Note: the PDK is modified. The flow below ran on IHP SG13G2 with a modified .lib file, in which the cells' delays, pin capacitances and power were randomly rescaled. The results are therefore not those of the original IHP SG13G2. The other PDK files (.lef, .gds, wire RC) are unchanged.

===== src/rtl/fetch_pc_unit_if.sv =====
// rtl/fetch_pc_unit_if.sv - instruction fetch bus between fetch_pc_unit and instruction memory
interface fetch_pc_unit_if #(
  parameter int ADDR_W = 32
);
  logic [ADDR_W-1:0] fetch_addr;
  logic              fetch_en;
  logic [31:0]       mem_rdata;

  // fetch unit drives the address/enable and consumes the returned word
  modport master (
    output fetch_addr,
    output fetch_en,
    input  mem_rdata
  );

  // memory side
  modport slave (
    input  fetch_addr,
    input  fetch_en,
    output mem_rdata
  );
endinterface


===== src/rtl/fetch_pc_unit.sv =====
// rtl/fetch_pc_unit.sv - multicycle MIPS PC/IR/branch-target owner (optional FETCH_PERF_CNT_EN counters)
module fetch_pc_unit #(
  parameter int                ADDR_W   = 32,
  parameter logic [ADDR_W-1:0] RESET_PC = '0
) (
  input  logic              clk,
  input  logic              rst,
  input  logic [3:0]        state,
  input  logic              alu_zero,
  fetch_pc_unit_if.master   mem_if,
  output logic [ADDR_W-1:0] pc,
  output logic [5:0]        opcode,
  output logic [4:0]        rs,
  output logic [4:0]        rt,
  output logic [4:0]        rd,
  output logic [5:0]        funct,
  output logic [31:0]       imm_sext,
  output logic              branch_taken
`ifdef FETCH_PERF_CNT_EN
  ,
  output logic [31:0]       instr_count,
  output logic [31:0]       taken_count
`endif
);

  // controller state codes that touch PC/IR/btgt; everything else holds
  localparam logic [3:0] S_FETCH  = 4'd0;
  localparam logic [3:0] S_DECODE = 4'd1;
  localparam logic [3:0] S_BEQ    = 4'd8;
  localparam logic [3:0] S_JUMP   = 4'd11;
  localparam logic [3:0] S_BNE    = 4'd12;

  // a misaligned reset vector is a configuration error; keep PC word aligned anyway
  localparam logic [ADDR_W-1:0] RESET_PC_ALIGNED = {RESET_PC[ADDR_W-1:2], 2'b00};
  localparam logic [ADDR_W-1:0] PC_STEP          = ADDR_W'(4);

  logic [ADDR_W-1:0] pc_q, pc_d;
  logic [31:0]       ir_q, ir_d;
  logic [ADDR_W-1:0] btgt_q, btgt_d;
  logic              branch_taken_q, branch_taken_d;
  logic [ADDR_W-1:0] br_off;

  // word offset of a branch: sign-extended immediate scaled by 4
  assign br_off = {{(ADDR_W-18){ir_q[15]}}, ir_q[15:0], 2'b00};

  // next-state of PC, IR, branch target and taken pulse from the controller state
  always_comb begin
    pc_d           = pc_q;
    ir_d           = ir_q;
    btgt_d         = btgt_q;
    branch_taken_d = 1'b0;
    case (state)
      S_FETCH: begin
        ir_d = mem_if.mem_rdata;
        pc_d = pc_q + PC_STEP;
      end
      S_DECODE: begin
        btgt_d = pc_q + br_off;
      end
      S_BEQ: begin
        if (alu_zero) begin
          pc_d           = btgt_q;
          branch_taken_d = 1'b1;
        end
      end
      S_BNE: begin
        if (!alu_zero) begin
          pc_d           = btgt_q;
          branch_taken_d = 1'b1;
        end
      end
      S_JUMP: begin
        pc_d           = {pc_q[ADDR_W-1:28], ir_q[25:0], 2'b00};
        branch_taken_d = 1'b1;
      end
      default: ;
    endcase
  end

  // architectural registers; reset may land mid-instruction
  always_ff @(posedge clk or posedge rst) begin
    if (rst) begin
      pc_q           <= RESET_PC_ALIGNED;
      ir_q           <= '0;
      btgt_q         <= '0;
      branch_taken_q <= 1'b0;
    end else begin
      pc_q           <= pc_d;
      ir_q           <= ir_d;
      btgt_q         <= btgt_d;
      branch_taken_q <= branch_taken_d;
    end
  end

`ifdef FETCH_PERF_CNT_EN
  logic [31:0] instr_count_q, instr_count_d;
  logic [31:0] taken_count_q, taken_count_d;

  // fetch and taken-branch event counters, free-running with wrap
  always_comb begin
    instr_count_d = instr_count_q;
    taken_count_d = taken_count_q;
    if (state == S_FETCH) begin
      instr_count_d = instr_count_q + 32'd1;
    end
    if (branch_taken_d) begin
      taken_count_d = taken_count_q + 32'd1;
    end
  end

  // counter registers
  always_ff @(posedge clk or posedge rst) begin
    if (rst) begin
      instr_count_q <= '0;
      taken_count_q <= '0;
    end else begin
      instr_count_q <= instr_count_d;
      taken_count_q <= taken_count_d;
    end
  end

  assign instr_count = instr_count_q;
  assign taken_count = taken_count_q;
`endif

  assign mem_if.fetch_addr = pc_q;
  assign mem_if.fetch_en   = (state == S_FETCH);
  assign pc                = pc_q;
  assign opcode            = ir_q[31:26];
  assign rs                = ir_q[25:21];
  assign rt                = ir_q[20:16];
  assign rd                = ir_q[15:11];
  assign funct             = ir_q[5:0];
  assign imm_sext          = {{16{ir_q[15]}}, ir_q[15:0]};
  assign branch_taken      = branch_taken_q;

endmodule


===== src/flat_wrapper.sv =====
// flat-port wrapper written by rule: the top's interface ports become plain ports
module fetch_pc_unit_flat 
#(
  parameter int                ADDR_W   = 32,
  parameter logic [ADDR_W-1:0] RESET_PC = '0
)
  (clk, rst, state, alu_zero, pc, opcode, rs, rt, rd, funct, imm_sext, branch_taken, mem_if_fetch_addr, mem_if_fetch_en, mem_if_mem_rdata);
  fetch_pc_unit_if #(.ADDR_W(ADDR_W)) mem_if_i ();
  input  logic clk;
  input  logic rst;
  input  logic [3:0] state;
  input  logic alu_zero;
  output logic [ADDR_W-1:0] pc;
  output logic [5:0] opcode;
  output logic [4:0] rs;
  output logic [4:0] rt;
  output logic [4:0] rd;
  output logic [5:0] funct;
  output logic [31:0] imm_sext;
  output logic branch_taken;
  output wire logic [$bits(mem_if_i.fetch_addr)-1:0] mem_if_fetch_addr;
  output wire logic [$bits(mem_if_i.fetch_en)-1:0] mem_if_fetch_en;
  input wire logic [$bits(mem_if_i.mem_rdata)-1:0] mem_if_mem_rdata;
  assign mem_if_fetch_addr = mem_if_i.fetch_addr;
  assign mem_if_fetch_en = mem_if_i.fetch_en;
  assign mem_if_i.mem_rdata = mem_if_mem_rdata;
  fetch_pc_unit #(.ADDR_W(ADDR_W), .RESET_PC(RESET_PC)) u_core (.clk(clk), .rst(rst), .state(state), .alu_zero(alu_zero), .mem_if(mem_if_i), .pc(pc), .opcode(opcode), .rs(rs), .rt(rt), .rd(rd), .funct(funct), .imm_sext(imm_sext), .branch_taken(branch_taken));
endmodule

===== config.mk =====
export PLATFORM = ihp-sg13g2
export DESIGN_NAME = fetch_pc_unit_flat
export DESIGN_NICKNAME = d
export VERILOG_FILES = /design/src/rtl/fetch_pc_unit_if.sv /design/src/rtl/fetch_pc_unit.sv /design/src/flat_wrapper.sv
export SDC_FILE = /design/constraint.sdc
export NUM_CORES = 1
export LEC_CHECK = 0
export BUFFER_PORTS_ARGS = -buffer_cell sg13g2_buf_1
export CELL_PAD_IN_SITES_DETAIL_PLACEMENT = 0
export CELL_PAD_IN_SITES_GLOBAL_PLACEMENT = 1
export CORE_ASPECT_RATIO = 1.5
export CORE_MARGIN = 18
export CORE_UTILIZATION = 35
export CTS_CLUSTER_SIZE = 5
export DETAILED_ROUTE_END_ITERATION = 10
export HOLD_SLACK_MARGIN = 0.02
export LIB_FILES = /design/modified/sg13g2_stdcell_typ_1p20V_25C.lib
export PLACE_DENSITY_LB_ADDON = 0.1
export SYNTH_ARGS = -nofsm -noshare
export SYNTH_HDL_FRONTEND = slang
export SYNTH_SLANG_ARGS = --single-unit

===== constraint.sdc =====
create_clock -name clk -period 6.4 [get_ports clk]
set_clock_uncertainty 0.15 [all_clocks]
set_input_delay 0.64 -clock clk [delete_from_list [all_inputs] [get_ports clk]]
set_output_delay 0.64 -clock clk [all_outputs]
set_load 0.01 [all_outputs]

===== ihp-sg13g2_excerpts/config.mk =====
# From ihp-sg13g2/config.mk (excerpt)
# A value set with ?= is a default, which the design's own settings replace.
export DONT_USE_CELLS += \
sg13g2_lgcp_1 \
sg13g2_sighold \
sg13g2_slgcp_1 \
sg13g2_dfrbp_2
export IO_PLACER_V ?= Metal2
export IO_PLACER_H ?= Metal3
export MIN_ROUTING_LAYER    ?= Metal2
export MAX_ROUTING_LAYER    ?= Metal5

===== ihp-sg13g2_excerpts/tech.lef =====
# From ihp-sg13g2/lef/sg13g2_tech.lef (excerpt)
LAYER Metal2
  TYPE ROUTING ;
  DIRECTION VERTICAL ;
  PITCH 0.48 ;
  WIDTH 0.20 ;
END Metal2
LAYER Metal3
  TYPE ROUTING ;
  DIRECTION HORIZONTAL ;
  PITCH 0.42 ;
  WIDTH 0.20 ;
END Metal3
LAYER Metal4
  TYPE ROUTING ;
  DIRECTION VERTICAL ;
  PITCH 0.48 ;
  WIDTH 0.20 ;
END Metal4
LAYER Metal5
  TYPE ROUTING ;
  DIRECTION HORIZONTAL ;
  PITCH 0.42 ;
  WIDTH 0.20 ;
END Metal5
# From ihp-sg13g2/lef/sg13g2_stdcell.lef (excerpt)
SITE CoreSite
  CLASS CORE ;
  SIZE 0.48 BY 3.78 ;
END CoreSite

===== ihp-sg13g2_excerpts/setRC.tcl =====
# From ihp-sg13g2/setRC.tcl (excerpt)
# Resistance in kohm and capacitance in pF, per um of wire. Final timing uses extracted values instead.
set_layer_rc -layer Metal2 -resistance 2.53519E-03 -capacitance 1.69121E-04
set_layer_rc -layer Metal3 -resistance 1.54329E-03 -capacitance 1.82832E-04
set_layer_rc -layer Metal4 -resistance 6.31424E-04 -capacitance 1.66454E-04
set_layer_rc -layer Metal5 -resistance 6.84051E-04 -capacitance 8.57431E-05
set_wire_rc -signal -resistance 2.07259E-03 -capacitance 1.73072E-04
set_wire_rc -clock -resistance 2.48603E-03 -capacitance 1.44812E-04

===== ihp-sg13g2_excerpts/modified/cells.lib =====
/* modified .lib (not the original values) */
/* An excerpt, not the whole library; the values are the modified ones that the flow read. It holds,
   for a selection of cell families, the type with the most total area after synthesis of run 1.
   Some cells of the worst setup path after layout of run 1 are included. Some of that path's arcs
   have their delay table, with only the index points near the path's slews and loads. Of an arc's
   conditions, only those that set its delay on the path are kept. The other tables are samples, cut
   to their first index points. Everything else is left out. */
/* /design/modified/sg13g2_stdcell_typ_1p20V_25C.lib (modified) */
library (sg13g2_stdcell_typ_1p20V_25C) {
  delay_model : table_lookup;
  capacitive_load_unit (1,pf);
  leakage_power_unit : "1pW";
  time_unit : "1ns";
  voltage_unit : "1V";
  nom_voltage : 1.2;
  power_lut_template (POWER_7x7ds1) {
    variable_1 : input_transition_time;
    variable_2 : total_output_net_capacitance;
  }
  lu_table_template (TIMING_DELAY_7x7ds1) {
    variable_1 : input_net_transition;
    variable_2 : total_output_net_capacitance;
  }
  power_lut_template (passive_POWER_7x1ds1) {
    variable_1 : input_transition_time;
  }
  cell (sg13g2_a221oi_1) {
    area : 14.5152;
    cell_leakage_power : 80.5066;
    pin (Y) {
      direction : "output";
      function : "!((A1*A2)+(B1*B2)+C1)";
      timing () {
        related_pin : "C1";
        timing_sense : negative_unate;
        timing_type : combinational;
        when : "(!A1 * !A2 * B1 * !B2)";
        cell_rise (TIMING_DELAY_7x7ds1) {
          index_1 ("0.0186, 0.0966, 0.174");
          index_2 ("0.001, 0.0234");
          values ( \
            "0.0657022, 0.246116", \
            "0.0963721, 0.280994", \
            "0.118035, 0.315627" \
          );
        }
      }
    }
    pin (A1) {
      direction : "input";
      capacitance : 0.00272923;
    }
    pin (A2) {
      direction : "input";
      capacitance : 0.00276227;
    }
    pin (B1) {
      direction : "input";
      capacitance : 0.00269057;
    }
    pin (B2) {
      direction : "input";
      capacitance : 0.00277894;
    }
    pin (C1) {
      direction : "input";
      capacitance : 0.00262743;
    }
  }
  cell (sg13g2_and2_1) {
    area : 9.072;
    cell_leakage_power : 123.849;
    pin (X) {
      direction : "output";
      function : "(A*B)";
      timing () {
        related_pin : "A";
        timing_sense : positive_unate;
        timing_type : combinational;
        cell_rise (TIMING_DELAY_7x7ds1) {
          index_1 ("0.0186, 0.0966, 0.174");
          index_2 ("0.001, 0.0234, 0.039");
          values ( \
            "0.0808829, 0.1648, 0.218118", \
            "0.120154, 0.205259, 0.258484", \
            "0.145925, 0.232038, 0.285539" \
          );
        }
      }
    }
    pin (A) {
      direction : "input";
      capacitance : 0.00193235;
    }
    pin (B) {
      direction : "input";
      capacitance : 0.00192745;
    }
  }
  cell (sg13g2_buf_1) {
    area : 7.2576;
    cell_leakage_power : 59.5712;
    pin (X) {
      direction : "output";
      function : "A";
      timing () {
        related_pin : "A";
        timing_sense : positive_unate;
        timing_type : combinational;
        cell_rise (TIMING_DELAY_7x7ds1) {
          index_1 ("0.0186, 0.0966, 0.174, 0.3294");
          index_2 ("0.001, 0.0234, 0.039");
          values ( \
            "0.0581501, 0.134919, 0.185902", \
            "0.0970799, 0.174597, 0.225664", \
            "0.121432, 0.199811, 0.250781", \
            "0.155502, 0.237164, 0.288038" \
          );
        }
      }
      internal_power () {
        related_pin : "A";
        rise_power (POWER_7x7ds1) {
          index_1 ("0.0186, 0.0966, 0.174");
          index_2 ("0.001, 0.0234");
          values ( \
            "0.00571442, 0.00612442", \
            "0.00544305, 0.00577911", \
            "0.00548104, 0.00572757" \
          );
        }
      }
    }
    pin (A) {
      direction : "input";
      capacitance : 0.00237656;
    }
  }
  cell (sg13g2_dfrbpq_1) {
    area : 48.9888;
    cell_leakage_power : 260.363;
    pin (Q) {
      direction : "output";
      function : "IQ";
      timing () {
        related_pin : "CLK";
        timing_sense : non_unate;
        timing_type : rising_edge;
        cell_rise (TIMING_DELAY_7x7ds1) {
          index_1 ("0.0186, 0.0966, 0.174");
          index_2 ("0.001, 0.0234");
          values ( \
            "0.157875, 0.223772", \
            "0.195822, 0.262299", \
            "0.221748, 0.288102" \
          );
        }
      }
    }
    pin (CLK) {
      direction : "input";
      capacitance : 0.00227114;
      internal_power () {
        rise_power (passive_POWER_7x1ds1) {
          index_1 ("0.0186, 0.0966");
          values ( \
            "0.0118201, 0.0114067" \
          );
        }
      }
    }
    pin (D) {
      direction : "input";
      capacitance : 0.00116409;
    }
    pin (RESET_B) {
      direction : "input";
      capacitance : 0.00417106;
    }
    ff (IQ,IQN) {
      clear : "RESET_B'";
      clocked_on : "CLK";
      next_state : "D";
    }
  }
  cell (sg13g2_inv_1) {
    area : 5.4432;
    cell_leakage_power : 35.2818;
    pin (Y) {
      direction : "output";
      function : "!(A)";
      timing () {
        related_pin : "A";
        timing_sense : negative_unate;
        timing_type : combinational;
        cell_rise (TIMING_DELAY_7x7ds1) {
          index_1 ("0.0186, 0.0966, 0.174");
          index_2 ("0.001, 0.0234");
          values ( \
            "0.0302301, 0.124798", \
            "0.0585551, 0.187247", \
            "0.0727052, 0.236714" \
          );
        }
      }
    }
    pin (A) {
      direction : "input";
      capacitance : 0.0028101;
    }
  }
  cell (sg13g2_mux2_1) {
    area : 18.144;
    cell_leakage_power : 184.754;
    pin (X) {
      direction : "output";
      function : "(!S*A0)+(S*A1)";
      timing () {
        related_pin : "A0";
        timing_sense : positive_unate;
        timing_type : combinational;
        cell_rise (TIMING_DELAY_7x7ds1) {
          index_1 ("0.0186, 0.0966");
          index_2 ("0.001, 0.0234");
          values ( \
            "0.110423, 0.209128", \
            "0.16006, 0.25923" \
          );
        }
      }
    }
    pin (A0) {
      direction : "input";
      capacitance : 0.00205761;
    }
    pin (A1) {
      direction : "input";
      capacitance : 0.00213461;
    }
    pin (S) {
      direction : "input";
      capacitance : 0.00373723;
    }
  }
  cell (sg13g2_nand2_1) {
    area : 7.2576;
    cell_leakage_power : 59.3093;
    pin (Y) {
      direction : "output";
      function : "!(A*B)";
      timing () {
        related_pin : "B";
        timing_sense : negative_unate;
        timing_type : combinational;
        cell_fall (TIMING_DELAY_7x7ds1) {
          index_1 ("0.0186, 0.0966, 0.174");
          index_2 ("0.001, 0.0234");
          values ( \
            "0.0480334, 0.1756", \
            "0.0817813, 0.226132", \
            "0.101341, 0.269012" \
          );
        }
      }
    }
    pin (A) {
      direction : "input";
      capacitance : 0.00207787;
    }
    pin (B) {
      direction : "input";
      capacitance : 0.00214425;
    }
  }
  cell (sg13g2_nor2_1) {
    area : 7.2576;
    cell_leakage_power : 48.9249;
    pin (Y) {
      direction : "output";
      function : "!(A+B)";
    }
    pin (A) {
      direction : "input";
      capacitance : 0.00319271;
    }
    pin (B) {
      direction : "input";
      capacitance : 0.00306501;
    }
  }
  cell (sg13g2_nor3_1) {
    area : 9.072;
    pin (Y) {
      direction : "output";
      function : "!(A+B+C)";
      timing () {
        related_pin : "C";
        timing_sense : negative_unate;
        timing_type : combinational;
        cell_rise (TIMING_DELAY_7x7ds1) {
          index_1 ("0.0186, 0.0966");
          index_2 ("0.001, 0.0234, 0.039");
          values ( \
            "0.0846538, 0.394091, 0.604476", \
            "0.123089, 0.439393, 0.650604" \
          );
        }
      }
    }
    pin (A) {
      direction : "input";
      capacitance : 0.00316153;
    }
    pin (B) {
      direction : "input";
      capacitance : 0.00317337;
    }
    pin (C) {
      direction : "input";
      capacitance : 0.0030437;
    }
  }
  cell (sg13g2_o21ai_1) {
    area : 9.072;
    cell_leakage_power : 116.509;
    pin (Y) {
      direction : "output";
      function : "!((A1+A2)*B1)";
      timing () {
        related_pin : "A2";
        timing_sense : negative_unate;
        timing_type : combinational;
        cell_fall (TIMING_DELAY_7x7ds1) {
          index_1 ("0.0966, 0.174");
          index_2 ("0.001, 0.0234");
          values ( \
            "0.0750787, 0.202489", \
            "0.0903256, 0.237182" \
          );
        }
      }
      internal_power () {
        related_pin : "B1";
        rise_power (POWER_7x7ds1) {
          index_1 ("0.0186, 0.0966, 0.174");
          index_2 ("0.001, 0.0234");
          values ( \
            "0.00160531, 0.00209212", \
            "0.00145993, 0.00186839", \
            "0.00160048, 0.00173127" \
          );
        }
      }
    }
    pin (A1) {
      direction : "input";
      capacitance : 0.00273096;
    }
    pin (A2) {
      direction : "input";
      capacitance : 0.00270589;
    }
    pin (B1) {
      direction : "input";
      capacitance : 0.0025998;
    }
  }
  cell (sg13g2_or2_1) {
    area : 9.072;
    pin (X) {
      direction : "output";
      function : "(A+B)";
      timing () {
        related_pin : "A";
        timing_sense : positive_unate;
        timing_type : combinational;
        cell_rise (TIMING_DELAY_7x7ds1) {
          index_1 ("0.6408, 1.263");
          index_2 ("0.001, 0.0234, 0.039");
          values ( \
            "0.244447, 0.339015, 0.391646", \
            "0.32156, 0.430714, 0.484198" \
          );
        }
      }
    }
    pin (A) {
      direction : "input";
      capacitance : 0.00209844;
    }
    pin (B) {
      direction : "input";
      capacitance : 0.00195255;
    }
  }
  cell (sg13g2_or4_1) {
    area : 14.5152;
    cell_leakage_power : 121.627;
    pin (X) {
      direction : "output";
      function : "(A+B+C+D)";
    }
    pin (A) {
      direction : "input";
      capacitance : 0.00219967;
    }
    pin (B) {
      direction : "input";
      capacitance : 0.00212258;
    }
    pin (C) {
      direction : "input";
      capacitance : 0.00209473;
    }
    pin (D) {
      direction : "input";
      capacitance : 0.00202495;
    }
  }
  cell (sg13g2_xnor2_1) {
    area : 14.5152;
    cell_leakage_power : 128.546;
    pin (Y) {
      direction : "output";
      function : "!(A^B)";
      timing () {
        related_pin : "A";
        timing_sense : non_unate;
        timing_type : combinational;
        cell_rise (TIMING_DELAY_7x7ds1) {
          index_1 ("0.0186, 0.0966, 0.174");
          index_2 ("0.001, 0.0234");
          values ( \
            "0.0527642, 0.180823", \
            "0.0794797, 0.212026", \
            "0.0960758, 0.238976" \
          );
        }
      }
    }
    pin (A) {
      direction : "input";
      capacitance : 0.00579044;
    }
    pin (B) {
      direction : "input";
      capacitance : 0.00524096;
    }
  }
}

(results with the modified .lib)
Word-level counts from Yosys, hierarchy flattened --
Cells that the tools add are included.
Word-level totals: register bits 97, input port bits 39, word-level logic and storage cells 25
Cells by class: add/sub/neg operators 2, eq/ne operators 6, mux-type cells 6, bitwise logic cells 1, reduce and logical (&&, ||, !) cells 5
Operators by type and width (number):
- one-hot mux 32 bit (4 select lines) | 1
- 2-to-1 mux 32 bit | 2
- adder 32 x 3 -> 32 bit (second input constant) | 1
- adder 32 bit | 1
- equality test 4 bit (second input constant) | 3
- equality test 4 x 1 -> 1 bit (second input constant) | 1
- zero test 4 bit | 1
- != test 2 bit (second input constant) | 2
- AND reduction 4 bit | 1
- nonzero test 4 bit | 1
- one-hot mux 1 bit (3 select lines) | 1
- AND reduction 3 bit | 1
- nonzero test 3 bit | 1
- 2-to-1 mux 1 bit | 2
- inverter 1 bit | 1

Logic depth before layout (Yosys ltp) --
Gate-level depths: netlist of run 1.
word-level depth 3, mapped depth 15

Least setup slack after synthesis of run 1 --
Ideal clock, no wire load.
kind register to register, start point register u_core.pc_q[2], in the netlist u_core.mem_if.fetch_addr[2], end point register u_core.pc_q[31], in the netlist u_core.mem_if.fetch_addr[31], data arrival time 2058 ps, required time 6120 ps, path slack 4062 ps, stages on the path, launching flop included 15, path buffers 4, period minus slack after synthesis 2338 ps, path through dfrbpq_1 -> buf_8 -> and4_1 -> buf_2 -> nand4_1 -> nor2_2 -> and4_1 -> buf_4 -> and2_1 -> buf_2 -> nand2_2 -> nor2_2 -> a21oi_1 -> o21ai_1 -> o21ai_1
On the way: word-level cells in the longest chain between the ends 2
RTL lines:
- start, declared | RTL line fetch_pc_unit.sv:37 | logic [ADDR_W-1:0] pc_q, pc_d;
- start signal, assigned | RTL line fetch_pc_unit.sv:88 | pc_q <= pc_d;
- adder 32 x 3 -> 32 bit | RTL line fetch_pc_unit.sv:55 | pc_d = pc_q + PC_STEP;
- one-hot mux 32 bit (4 select lines) | RTL line fetch_pc_unit.sv:52 | case (state)
Every way passes these cells. A chain may end at the register's enable or synchronous reset.

Worst setup path after layout of run 1 --
start point input state[0], end point register u_core.pc_q[22], in the netlist u_core.mem_if.fetch_addr[22]
On the way: word-level cells in the longest chain between the ends 3
RTL lines:
- start, declared | RTL line flat_wrapper.sv:11 | input logic [3:0] state;
- equality test 4 bit or zero test 4 bit (tied branches) | RTL line fetch_pc_unit.sv:52
- nonzero test 4 bit (no source line) or != test 2 bit (tied branches)
- AND reduction 3 bit (no source line)
Several ways; a longest one is shown, not always the timed one.

Use of the excerpt's cells after synthesis of run 1 --
Cells by type:
- dfrbpq_1 | number 97, total area 4751.9 um^2
- o21ai_1 | number 100, total area 907.2 um^2
- buf_1 | number 121, total area 878.2 um^2
- mux2_1 | number 31, total area 562.5 um^2
- nand2_1 | number 68, total area 493.5 um^2
- a221oi_1 | number 22, total area 319.3 um^2
- xnor2_1 | number 21, total area 304.8 um^2
- nor2_1 | number 37, total area 268.5 um^2
- and2_1 | number 27, total area 244.9 um^2
- or4_1 | number 13, total area 188.7 um^2
- nor3_1 | number 19, total area 172.4 um^2
- or2_1 | number 13, total area 117.9 um^2
- inv_1 | number 20, total area 108.9 um^2
- types not in the excerpt (19) | number 187, total area 2040.4 um^2
- total | number 776, total area 11359.2 um^2

Cell delays on the worst setup path of the routed design of run 1 --
With extracted wires. A load is pins plus wire; the timer also models wire resistance, so a delay can differ from the table's value at that load.
Launch: kind input to register, arrival at the input port 0.6400 ns
Arc by arc:
- buf_1 | pins A -> X, edges rise -> rise, input wire delay 0.0000 ns, input transition 0.0001 ns, fanout 5, output load 0.0163 pF, cell delay 0.1011 ns
- nand2_1 | pins B -> Y, edges rise -> fall, input wire delay 0.0001 ns, input transition 0.0860 ns, fanout 1, output load 0.0036 pF, cell delay 0.0936 ns
- nor3_1 | pins C -> Y, edges fall -> rise, input wire delay 0.0000 ns, input transition 0.0542 ns, fanout 7, output load 0.0330 pF, cell delay 0.5434 ns
- or2_1 | pins A -> X, edges rise -> rise, input wire delay 0.0006 ns, input transition 0.6658 ns, fanout 5, output load 0.0209 pF, cell delay 0.3319 ns
- buf_1 | pins A -> X, edges rise -> rise, input wire delay 0.0001 ns, input transition 0.1251 ns, fanout 6, output load 0.0253 pF, cell delay 0.1898 ns
- buf_1 | pins A -> X, edges rise -> rise, input wire delay 0.0002 ns, input transition 0.1281 ns, fanout 8, output load 0.0345 pF, cell delay 0.2210 ns
- buf_1 | pins A -> X, edges rise -> rise, input wire delay 0.0004 ns, input transition 0.1713 ns, fanout 6, output load 0.0267 pF, cell delay 0.2095 ns
- buf_1 | pins A -> X, edges rise -> rise, input wire delay 0.0004 ns, input transition 0.1351 ns, fanout 5, output load 0.0277 pF, cell delay 0.2008 ns
- buf_1 | pins A -> X, edges rise -> rise, input wire delay 0.0005 ns, input transition 0.1394 ns, fanout 8, output load 0.0376 pF, cell delay 0.2345 ns
- nor4_1 | pins B -> Y, edges rise -> fall, input wire delay 0.0009 ns, input transition 0.1860 ns, fanout 1, output load 0.0039 pF, cell delay 0.1475 ns
- a221oi_1 | pins C1 -> Y, edges fall -> rise, input wire delay 0.0000 ns, input transition 0.0939 ns, fanout 1, output load 0.0040 pF, cell delay 0.1199 ns
- o21ai_1 | pins A2 -> Y, edges rise -> fall, input wire delay 0.0000 ns, input transition 0.1305 ns, fanout 1, output load 0.0026 pF, cell delay 0.0912 ns
At the end point: data arrival time 3.1274 ns, required time 6.4847 ns, path slack 3.3572 ns

(results with the modified .lib)
==> results.md, run 1 <==
- Status: complete, but fails checks
- Failing checks: fanout limit
- Fmax: 329 MHz
- CTS tree: done
- CP endpoint: u_core.mem_if.fetch_addr[22]
- I/O Pins: 164
- DRC viols: 0
- CTS Hold Bufs: 0
- R2R depth: 12
- WL final: 28500 um
- Drt wl/cell: 30.8 um
- Initial antenna violation count: 0
- Drt pass-1 iters: 5
- Hold Violations, Final: 0
- Reg2Reg Setup Slack: 3.40 ns
- R2R Path End: u_core.btgt_q[31]
- Setup repair bufs after CTS: 0
- Largest net degree at the start of global routing: 17
- Buffers & Inverters on Critical Path: 6
- TritonCTS Buffers: 17
- Leakage: 1010 nW
- Chip Height: 257 um
- Total routed wire length on the Metal2 layer: 16100 um
- Cells after synthesis: 776
- Slew HR: 73.4%
- H-tree depth: 4
- Most used cell along the critical path: buf_1
- Crit. Startpoint: state[0]
- Multi-input gate area: 5400 sq um
- Die Wd: 183 um
- Syn_nets: 815
- Syn-to-layout area delta: 14.2%
- Max cap viols: 0
- Slowest CP cell: nor3_1
- Global-route wire length before repair: 43900 um
- Cell Pwr Density: 196 nW/um^2
- IO buf count: 163
- VDD IR-drop max: 3620 uV
- Routed Antenna Nets: 0
- Tapcell Cnt: 0
- Commonest cells after routing, fill and taps aside: 271 x buf_1, 100 x o21ai_1, 97 x dfrbpq_1
- Final cycle utilization of the critical path: 47.5%
- Starting DRT DRC Count: 264
- Syn Area/Cell: 14.6 sq um
- Die area: 47000 sq um
- Largest fanout on the critical path: 8
- Worst path cell trace: buf_1 > nand2_1 > nor3_1 > or2_1 > buf_1 > buf_1 > buf_1 > buf_1 > buf_1 > nor4_1 > a221oi_1 > o21ai_1
- Final Cell Area: 13000 sq um
- CP Data Required Time: 6.48 ns
- Worst Path Class, Setup: in -> reg
- Worst-Skew Late Latency: 0.36 ns
- Worst-margin pin slew: 0.666 ns
- Metal4 Wirelength: 639 um
- WP data arrival: 3.13 ns
- CP Depth: 12
- Area after DPL: 12100 sq um
- Largest delay share family, worst path: buffers and inverters
- Register area share after synthesis: 41.8%
- Synth warnings: 1
- Antenna diodes: 0
- Register Area: 4750 sq um
- Gpl congestion: 0.533
- Fin nets: 952
- Final Setup Violations: 0
- Wire length on Metal3: 11800 um
- Setup TNS Final: 0 ns
- Startpoint Class: input pin
- RSZ-0062 raised after global routing: false
- Cts repair resizes: 0
- Final Critical Period: 3.04 ns
- Commonest non-fill, non-tap cell in the layout: buf_1
- Routed vias/inst: 6.34
- Total GRT Usage: 8.18%
- Max-slew violation count: 0
- Reg-to-Reg Start: u_core.mem_if.fetch_addr[2]
- CP max stage delay: 0.54 ns
- Hold WC Path Type: reg -> reg
- Flops & latches, synth: 97
- Clock sinks: 97
- Clock slew at reported path FFs: 0.04 ns
- Placeable Area: 32100 sq um
- Grt ovf: 0
- Crit path capture type: flip-flop
- Layout fillers: 2082
- Library cells used by synthesis: 32
- Max-fanout violation count: 1
- Starting Density: 35.4%
- Clock Path Buffers: 2
- Vias in the first global route: 5977
- DP HPWL: 22900 um
- Mapped cell area: 11400 sq um
- # rows: 58
- Clock Tree Root: buf_8
- Fraction of layout cells with a size suffix above 1: 2.70%
- Via count: 5875
-- power breakdown --
part | internal [mW] | switching (mW)
Combinational | 0.263 | 0.396
Sequential | 1.16 | 0.126
Clock | 0.403 | 0.191
Total | 1.83 | 0.713
-- tightest hold or removal path: stages, from the launching register on --
cell and delay [ns]:
dfrbpq_1 0.18, nand2_1 0.05, o21ai_1 0.05
-- through the flow --
step	hold WS, ns	setup slack (ns)	total power [mW]	instances	util [%]
6_report	0.156	3.36	2.54	926	40.4
5_1_grt	0.174	3.06	2.69	926	40.4
4_1_cts	0.156	3.38	2.57	926	40.4
3_5_place_dp	0.145	3.00	1.97	894	37.8
3_3_place_gp	0.144	3.11	1.96	894	37.8
2_1_floorplan	0.125	3.39	1.74	776	-
-- cell families (layout without fill, tap and decap cells) --
kind of cell	count (synthesis)	count (layout)	share of synthesized area, %
and+or+nand+nor	275	275	22.3
buffers and inverters	158	308	10.6
xor gates and xnor gates	30	30	3.83
DFF	97	97	41.8
muxes	31	31	4.95
AOI/OAI and AO/OA	185	185	16.4
-- cells in the mapped netlist, drive strengths merged --
library cell,count,area (sq um)
nor2,41,312
a221oi,22,319
nand4,12,131
xnor2,21,305
o21ai,100,907
or4,13,189
xor2,9,131
nand3,28,254
nand3b,10,127
nor2b,6,54.4
nand2,70,515
a21o,9,114
and3,4,50.8
and4,4,58.1
or3,2,25.4
dfrbpq,97,4750
nor4,15,185
buf,138,1100
mux2,31,562
a21oi,34,308
a22oi,20,217
or2,13,118
nand2b,11,99.8
nor3,19,172
and2,27,245
inv,20,109
-- sequential cells by signal (all words and copies together) (netlist names) --
register                  flops
u_core.ir_q                  32
u_core.btgt_q                32
u_core.mem_if.fetch_addr     32
u_core.branch_taken           1
-- cell type report --
class / count / share of cell area [%]
Inverter: 20 / 0.839
Sequential cell: 97 / 36.6
Clock buffer: 32 / 6.61
Multi-Input combinational cell: 521 / 41.6
Timing Repair Buffer: 256 / 14.3
-- how the worst min path moves through the flow --
stage | startpoint | slack [ns] | cells after the start | to
finish | u_core.btgt_q[5] | 0.16 | 2 | u_core.btgt_q[5]
global route | u_core.btgt_q[15] | 0.17 | 2 | u_core.btgt_q[15]
CTS | u_core.btgt_q[5] | 0.16 | 2 | u_core.btgt_q[5]
detailed placement | u_core.btgt_q[10] | 0.14 | 2 | u_core.btgt_q[10]
global placement | u_core.btgt_q[1] | 0.14 | 2 | u_core.btgt_q[1]
floorplan | u_core.btgt_q[5] | 0.13 | 2 | u_core.btgt_q[5]
-- routing by layer --
| metal | global-route usage [%] | vias to the layer above | share of wire, % |
|---|---|---|---|
| Metal3 | 11.8 | 125 | 41 |
| Metal1 | - | 3013 | - |
| Metal2 | 22.0 | 2737 | 56 |
| Metal5 | 0 | - | 0 |
| Metal4 | 0.124 | 0 | 2.2 |
No activity file was read; power rests on OpenSTA's default activity.
==> run 2, diff against run 1 <==
==> constraint.sdc (replaced) <==
create_clock -name clk -period 3 [get_ports clk]
set_clock_uncertainty 0.15 [all_clocks]
set_input_delay 0.3 -clock clk [delete_from_list [all_inputs] [get_ports clk]]
set_output_delay 0.3 -clock clk [all_outputs]
set_load 0.01 [all_outputs]
(results with the modified .lib)
==> run 2 against run 1 <==
The run still ends with fanout limit unresolved. Final area up 5.0%. Count of clock-buffer cells in the layout unchanged. Combinational power up 120%. Sequential cell count unchanged. Global-route usage up 0.27 points. Largest power group unchanged. Highest routed layer is now Metal5.
==> results.md, run 2 (synthesized netlist as in run 1, its figures left out) <==
- Setup WS pre-CTS: 0.261 ns
- CP max stage delay: 0.29 ns
- Largest net degree at the start of global routing: 17
- Routed Antenna Nets: 0
- Cell Pwr Density: 402 nW/um^2
- TritonCTS Buffers: 17
- Commonest non-fill, non-tap cell in the layout: buf_1
- Largest delay share family, worst path: simple AND/OR/NAND/NOR gates
- Starting Density: 35.4%
- Grt ovf: 0
- Vias in the first global route: 6310
- Worst-margin pin slew: 0.494 ns
- WP data arrival: 2.83 ns
- Fraction of layout cells with a size suffix above 1: 2.67%
- Initial antenna violation count: 0
- Failing checks: fanout limit
- Hold WC Path Type: in -> reg
- Worst path cell trace: nor2_1 > o21ai_1 > and3_1 > nor4_1 > o21ai_1 > nand3_1 > and3_1 > buf_8 > nor2_1 > a221oi_1 > nand3b_1
- Fin nets: 999
- Tapcell Cnt: 0
- Placeable Area: 32100 sq um
- DRC viols: 0
- H-tree depth: 4
- Die area: 47000 sq um
- Largest fanout on the critical path: 8
- Status: complete, but fails checks
- CTS tree: done
- Clock Path Buffers: 2
- CP Data Required Time: 3.08 ns
- WL final: 29700 um
- Startpoint Class: flip-flop
- I/O Pins: 164
- Worst-Skew Late Latency: 0.37 ns
- Drt wl/cell: 30.5 um
- Via count: 6193
- DP HPWL: 23500 um
- Reg2Reg Setup Slack: 0.26 ns
- Cts repair resizes: 0
- Gpl congestion: 0.539
- Antenna diodes: 0
- Fmax: 364 MHz
- Worst setup margin: 0.256 ns
- # rows: 58
- Starting DRT DRC Count: 244
- Max cap viols: 0
- RSZ-0062 raised after global routing: false
- Hold Violations, Final: 0
- VDD IR-drop max: 5900 uV
- Buffers & Inverters on Critical Path: 1
- Final Critical Period: 2.74 ns
- Clock Tree Root: buf_8
- Slowest CP cell: nand3_1
- Clock sinks: 97
- Clock slew at reported path FFs: 0.04 ns
- Setup TNS Final: 0 ns
- Worst Path Class, Setup: reg -> reg
- Total GRT Usage: 8.45%
- Global-route wire length before repair: 45200 um
- Routed vias/inst: 6.36
- Die Wd: 183 um
- Leakage: 986 nW
- Drt pass-1 iters: 5
- Final Setup Violations: 0
- IO buf count: 163
- Syn-to-layout area delta: 19.9%
- Chip Height: 257 um
- Crit path capture type: flip-flop
- Commonest cells after routing, fill and taps aside: 285 x buf_1, 100 x o21ai_1, 97 x dfrbpq_1
- Final cycle utilization of the critical path: 91.5%
- Max-slew violation count: 0
- Slew HR: 80.3%
- Max-fanout violation count: 1
[run 2: cell count changes in the layout (fill, tap and decap cells not counted)]
cell / previous run / this run
buf_8: 1 / 2
buf_1: 271 / 285
dlygate4sd3_1: 0 / 32
[run 2: layout make-up]
class | instances | area [sq um]
fillers | 2006 | 18500
repair buffers | 303 | 2510
flip-flops and latches | 97 | 4750
clock buffers | 32 | 858
inverters | 20 | 109
multi-input cells | 521 | 5400
[run 2: timing repair]
item	4_1_cts	5_1_grt
hold buffers	31	1
setup buffers	0	1
endpoints found under the setup margin	0	2
endpoints found under the hold margin	31	1
[run 2: path summary, 6_finish.rpt]
kind	start	to	cells after the start
setup / recovery	u_core.ir_q[5]	u_core.btgt_q[31]	11
hold / removal	state[0]	u_core.btgt_q[1]	3
setup reg to reg	u_core.ir_q[5]	u_core.btgt_q[31]	11
hold reg to reg	u_core.btgt_q[6]	u_core.btgt_q[6]	2
max in group asynchronous	rst	u_core.mem_if.fetch_addr[23]	5
min in group asynchronous	rst	u_core.mem_if.fetch_addr[15]	2
[run 2: routing by layer]
layer	vias up	wire length, um	track usage [%]	share of wire (%)
Metal1	3119	-	-	-
Metal2	2918	16600	22.5	56
Metal5	-	27	0	0.091
Metal4	2	1050	0.249	3.5
Metal3	154	12000	12.2	40
[run 2: where the power goes]
| group | switching, mW | internal, mW |
|---|---|---|
| registers | 0.277 | 2.48 |
| logic | 0.839 | 0.598 |
| clock network | 0.418 | 0.860 |
[run 2: per-stage QoR]
step | power, mW | cells | area [sq um] | hold slack [ns] | utilization, %
final | 5.47 | 973 | 13600 | 0.138 | 42.5
after global routing | 5.78 | 973 | 13600 | 0.134 | 42.5
after CTS | 5.53 | 971 | 13600 | 0.0233 | 42.4
after detailed placement | 4.20 | 908 | 12200 | 0.143 | 38.1
after global placement | 4.20 | 908 | 12200 | 0.137 | 38.1
after floorplan | 3.71 | 776 | 11400 | 0.125 | -
[run 2: worst register-to-register path: stages, from the launching register on]
cell      delay [ns]
dfrbpq_1        0.27
nor2_1          0.16
o21ai_1         0.22
and3_1          0.21
nor4_1          0.10
o21ai_1         0.19
nand3_1         0.29
and3_1          0.28
buf_8           0.16
nor2_1          0.24
a221oi_1        0.17
nand3b_1        0.17
==> run 3, diff against run 2 <==
==> constraint.sdc (replaced) <==
create_clock -name clk -period 3 [get_ports clk]
set_clock_uncertainty 0.15 [all_clocks]
set_input_delay 0.45 -clock clk [delete_from_list [all_inputs] [get_ports clk]]
set_output_delay 0.45 -clock clk [all_outputs]
set_load 0.01 [all_outputs]
(results with the modified .lib)
==> run 3 against run 2 <==
The run still ends with fanout limit unresolved. Largest power group unchanged. Global-route usage down 0.096 points. Power down 0.79%. Clock power barely moved. Register-to-register slack improved by 0.05 ns. Die area stayed put. Sequential share of layout area grew 1.4 points. Sequential cell count stayed put. Via count decreased by 4.3%.
==> results.md, run 3 (synthesized netlist as in run 1, its figures left out) <==
- Max-fanout violation count: 1
- Fin nets: 966
- H-tree depth: 4
- Tapcell Cnt: 0
- Routed vias/inst: 6.30
- Clock Path Buffers: 2
- Status: complete, but fails checks
- DRC viols: 0
- Vias in the first global route: 6021
- Final Setup Violations: 0
- Max-slew violation count: 0
- Max cap viols: 0
- Initial antenna violation count: 0
- Final cycle utilization of the critical path: 89.9%
- Routed Antenna Nets: 0
- Syn-to-layout area delta: 15.3%
- Startpoint Class: flip-flop
- Crit path capture type: flip-flop
- Fraction of layout cells with a size suffix above 1: 3.40%
- Worst Path Class, Setup: reg -> reg
- CP Data Required Time: 3.08 ns
- Worst-margin pin slew: 0.455 ns
- Final cell count without fillers: 940
- Starting DRT DRC Count: 242
- TritonCTS Buffers: 17
- Clock Tree Root: buf_8
- Sw power: 1.52 mW
- Clock share of power: 23.5%
- Design Power: 5.43 mW
- WL final: 29400 um
- Power share of the combinational group: 25.9%
- DP HPWL: 23500 um
- VDD IR-drop max: 6250 uV
- # rows: 58
- Final Critical Period: 2.70 ns
- Area after DPL: 12200 sq um
- Clock slew at reported path FFs: 0.04 ns
- Pint: 3.91 mW
- Fmax: 371 MHz
- Gpl congestion: 0.535
- Register share of total power: 50.6%
- RSZ-0062 raised after global routing: false
- Cell Pwr Density: 415 nW/um^2
- Clock sinks: 97
- Commonest non-fill, non-tap cell in the layout: buf_1
- Drt pass-1 iters: 5
- CTS tree: done
- Cts repair resizes: 0
- Chip Height: 257 um
- Leakage: 1000 nW
- WP data arrival: 2.78 ns
- Final Cell Area: 13100 sq um
- I/O Pins: 164
- Total GRT Usage: 8.35%
- Global-route wire length before repair: 44500 um
- Largest net degree at the start of global routing: 17
- Hold WC Path Type: in -> reg
- IO buf count: 163
- Setup TNS Final: 0 ns
- Drt wl/cell: 31.3 um
- Via count: 5926
- Worst-Skew Late Latency: 0.36 ns
- Cell count after placement: 907
- Die Wd: 183 um
- Commonest cells after routing, fill and taps aside: 278 x buf_1, 100 x o21ai_1, 97 x dfrbpq_1
- Slew HR: 81.8%
- Antenna diodes: 0
- Switching share of power: 28.0%
- Hold Violations, Final: 0
- Grt ovf: 0
- Largest fanout on the critical path: 8
- Starting Density: 35.4%
- Die area: 47000 sq um
- Failing checks: fanout limit
- Placeable Area: 32100 sq um
[run 3: cell types whose count changed in the layout (fill, tap and decap cells not counted), sizes merged]
| cell | delta |
|---|---|
| buf | -1 |
| dlygate4sd3 | -32 |
[run 3: metal layers]
| layer | GRT usage (%) | routed length [um] |
|---|---|---|
| Metal4 | 0 | 739 |
| Metal2 | 22.9 | 16900 |
| Metal5 | 0 | 0 |
| Metal3 | 11.8 | 11800 |
[run 3: power by group through the flow]
stage	sequential [mW]	combinational [mW]	clock [mW]
after global routing	2.80	1.58	1.35
after floorplan	2.71	1.00	0
final	2.75	1.41	1.28
after detailed placement	2.78	1.42	0
after global placement	2.77	1.43	0
after CTS	2.76	1.43	1.30
[run 3: repair_timing]
action	in CTS	in global routing
endpoints found under the setup margin	0	1
hold buffers	0	0
setup buffers	0	1
endpoints found under the hold margin	0	0
[run 3: cell type report]
type	instances	area, sq um
inverters	20	109
clock buffers	32	858
fillers	2076	19000
repair buffers	270	1970
multi-input cells	521	5400
flip-flops and latches	97	4750
[run 3: stage by stage]
step | util (%) | setup WS (ns) | hold WS (ns)
floorplan | - | 0.177 | 0.125
global placement | 38.1 | 0.287 | 0.142
detailed placement | 38.1 | 0.282 | 0.146
CTS | 40.8 | 0.257 | 0.0882
global route | 40.8 | 0.0526 | 0.0890
finish | 40.8 | 0.303 | 0.114
[run 3: worst paths after layout]
check	from	end	slack [ns]	depth (start not counted)
min in group asynchronous	rst	u_core.ir_q[28]	0.40	3
worst max register to register	u_core.mem_if.fetch_addr[3]	u_core.btgt_q[31]	0.30	12
max in group asynchronous	rst	u_core.btgt_q[20]	1.68	5
worst min register to register	u_core.btgt_q[10]	u_core.btgt_q[10]	0.15	2
worst min-delay path	mem_if_mem_rdata[3]	u_core.ir_q[3]	0.11	3
worst max-delay path	u_core.mem_if.fetch_addr[3]	u_core.btgt_q[31]	0.30	12
[run 3: critical path: stages (launching register included)]
cell and delay (ns):
dfrbpq_1 0.23, buf_1 0.15, and2_1 0.14, a221oi_1 0.07, o21ai_1 0.18, a221oi_1 0.16
o21ai_1 0.21, nand3_1 0.26, and3_1 0.23, buf_2 0.16, nor2_1 0.28, a221oi_1 0.17
nand3b_1 0.17
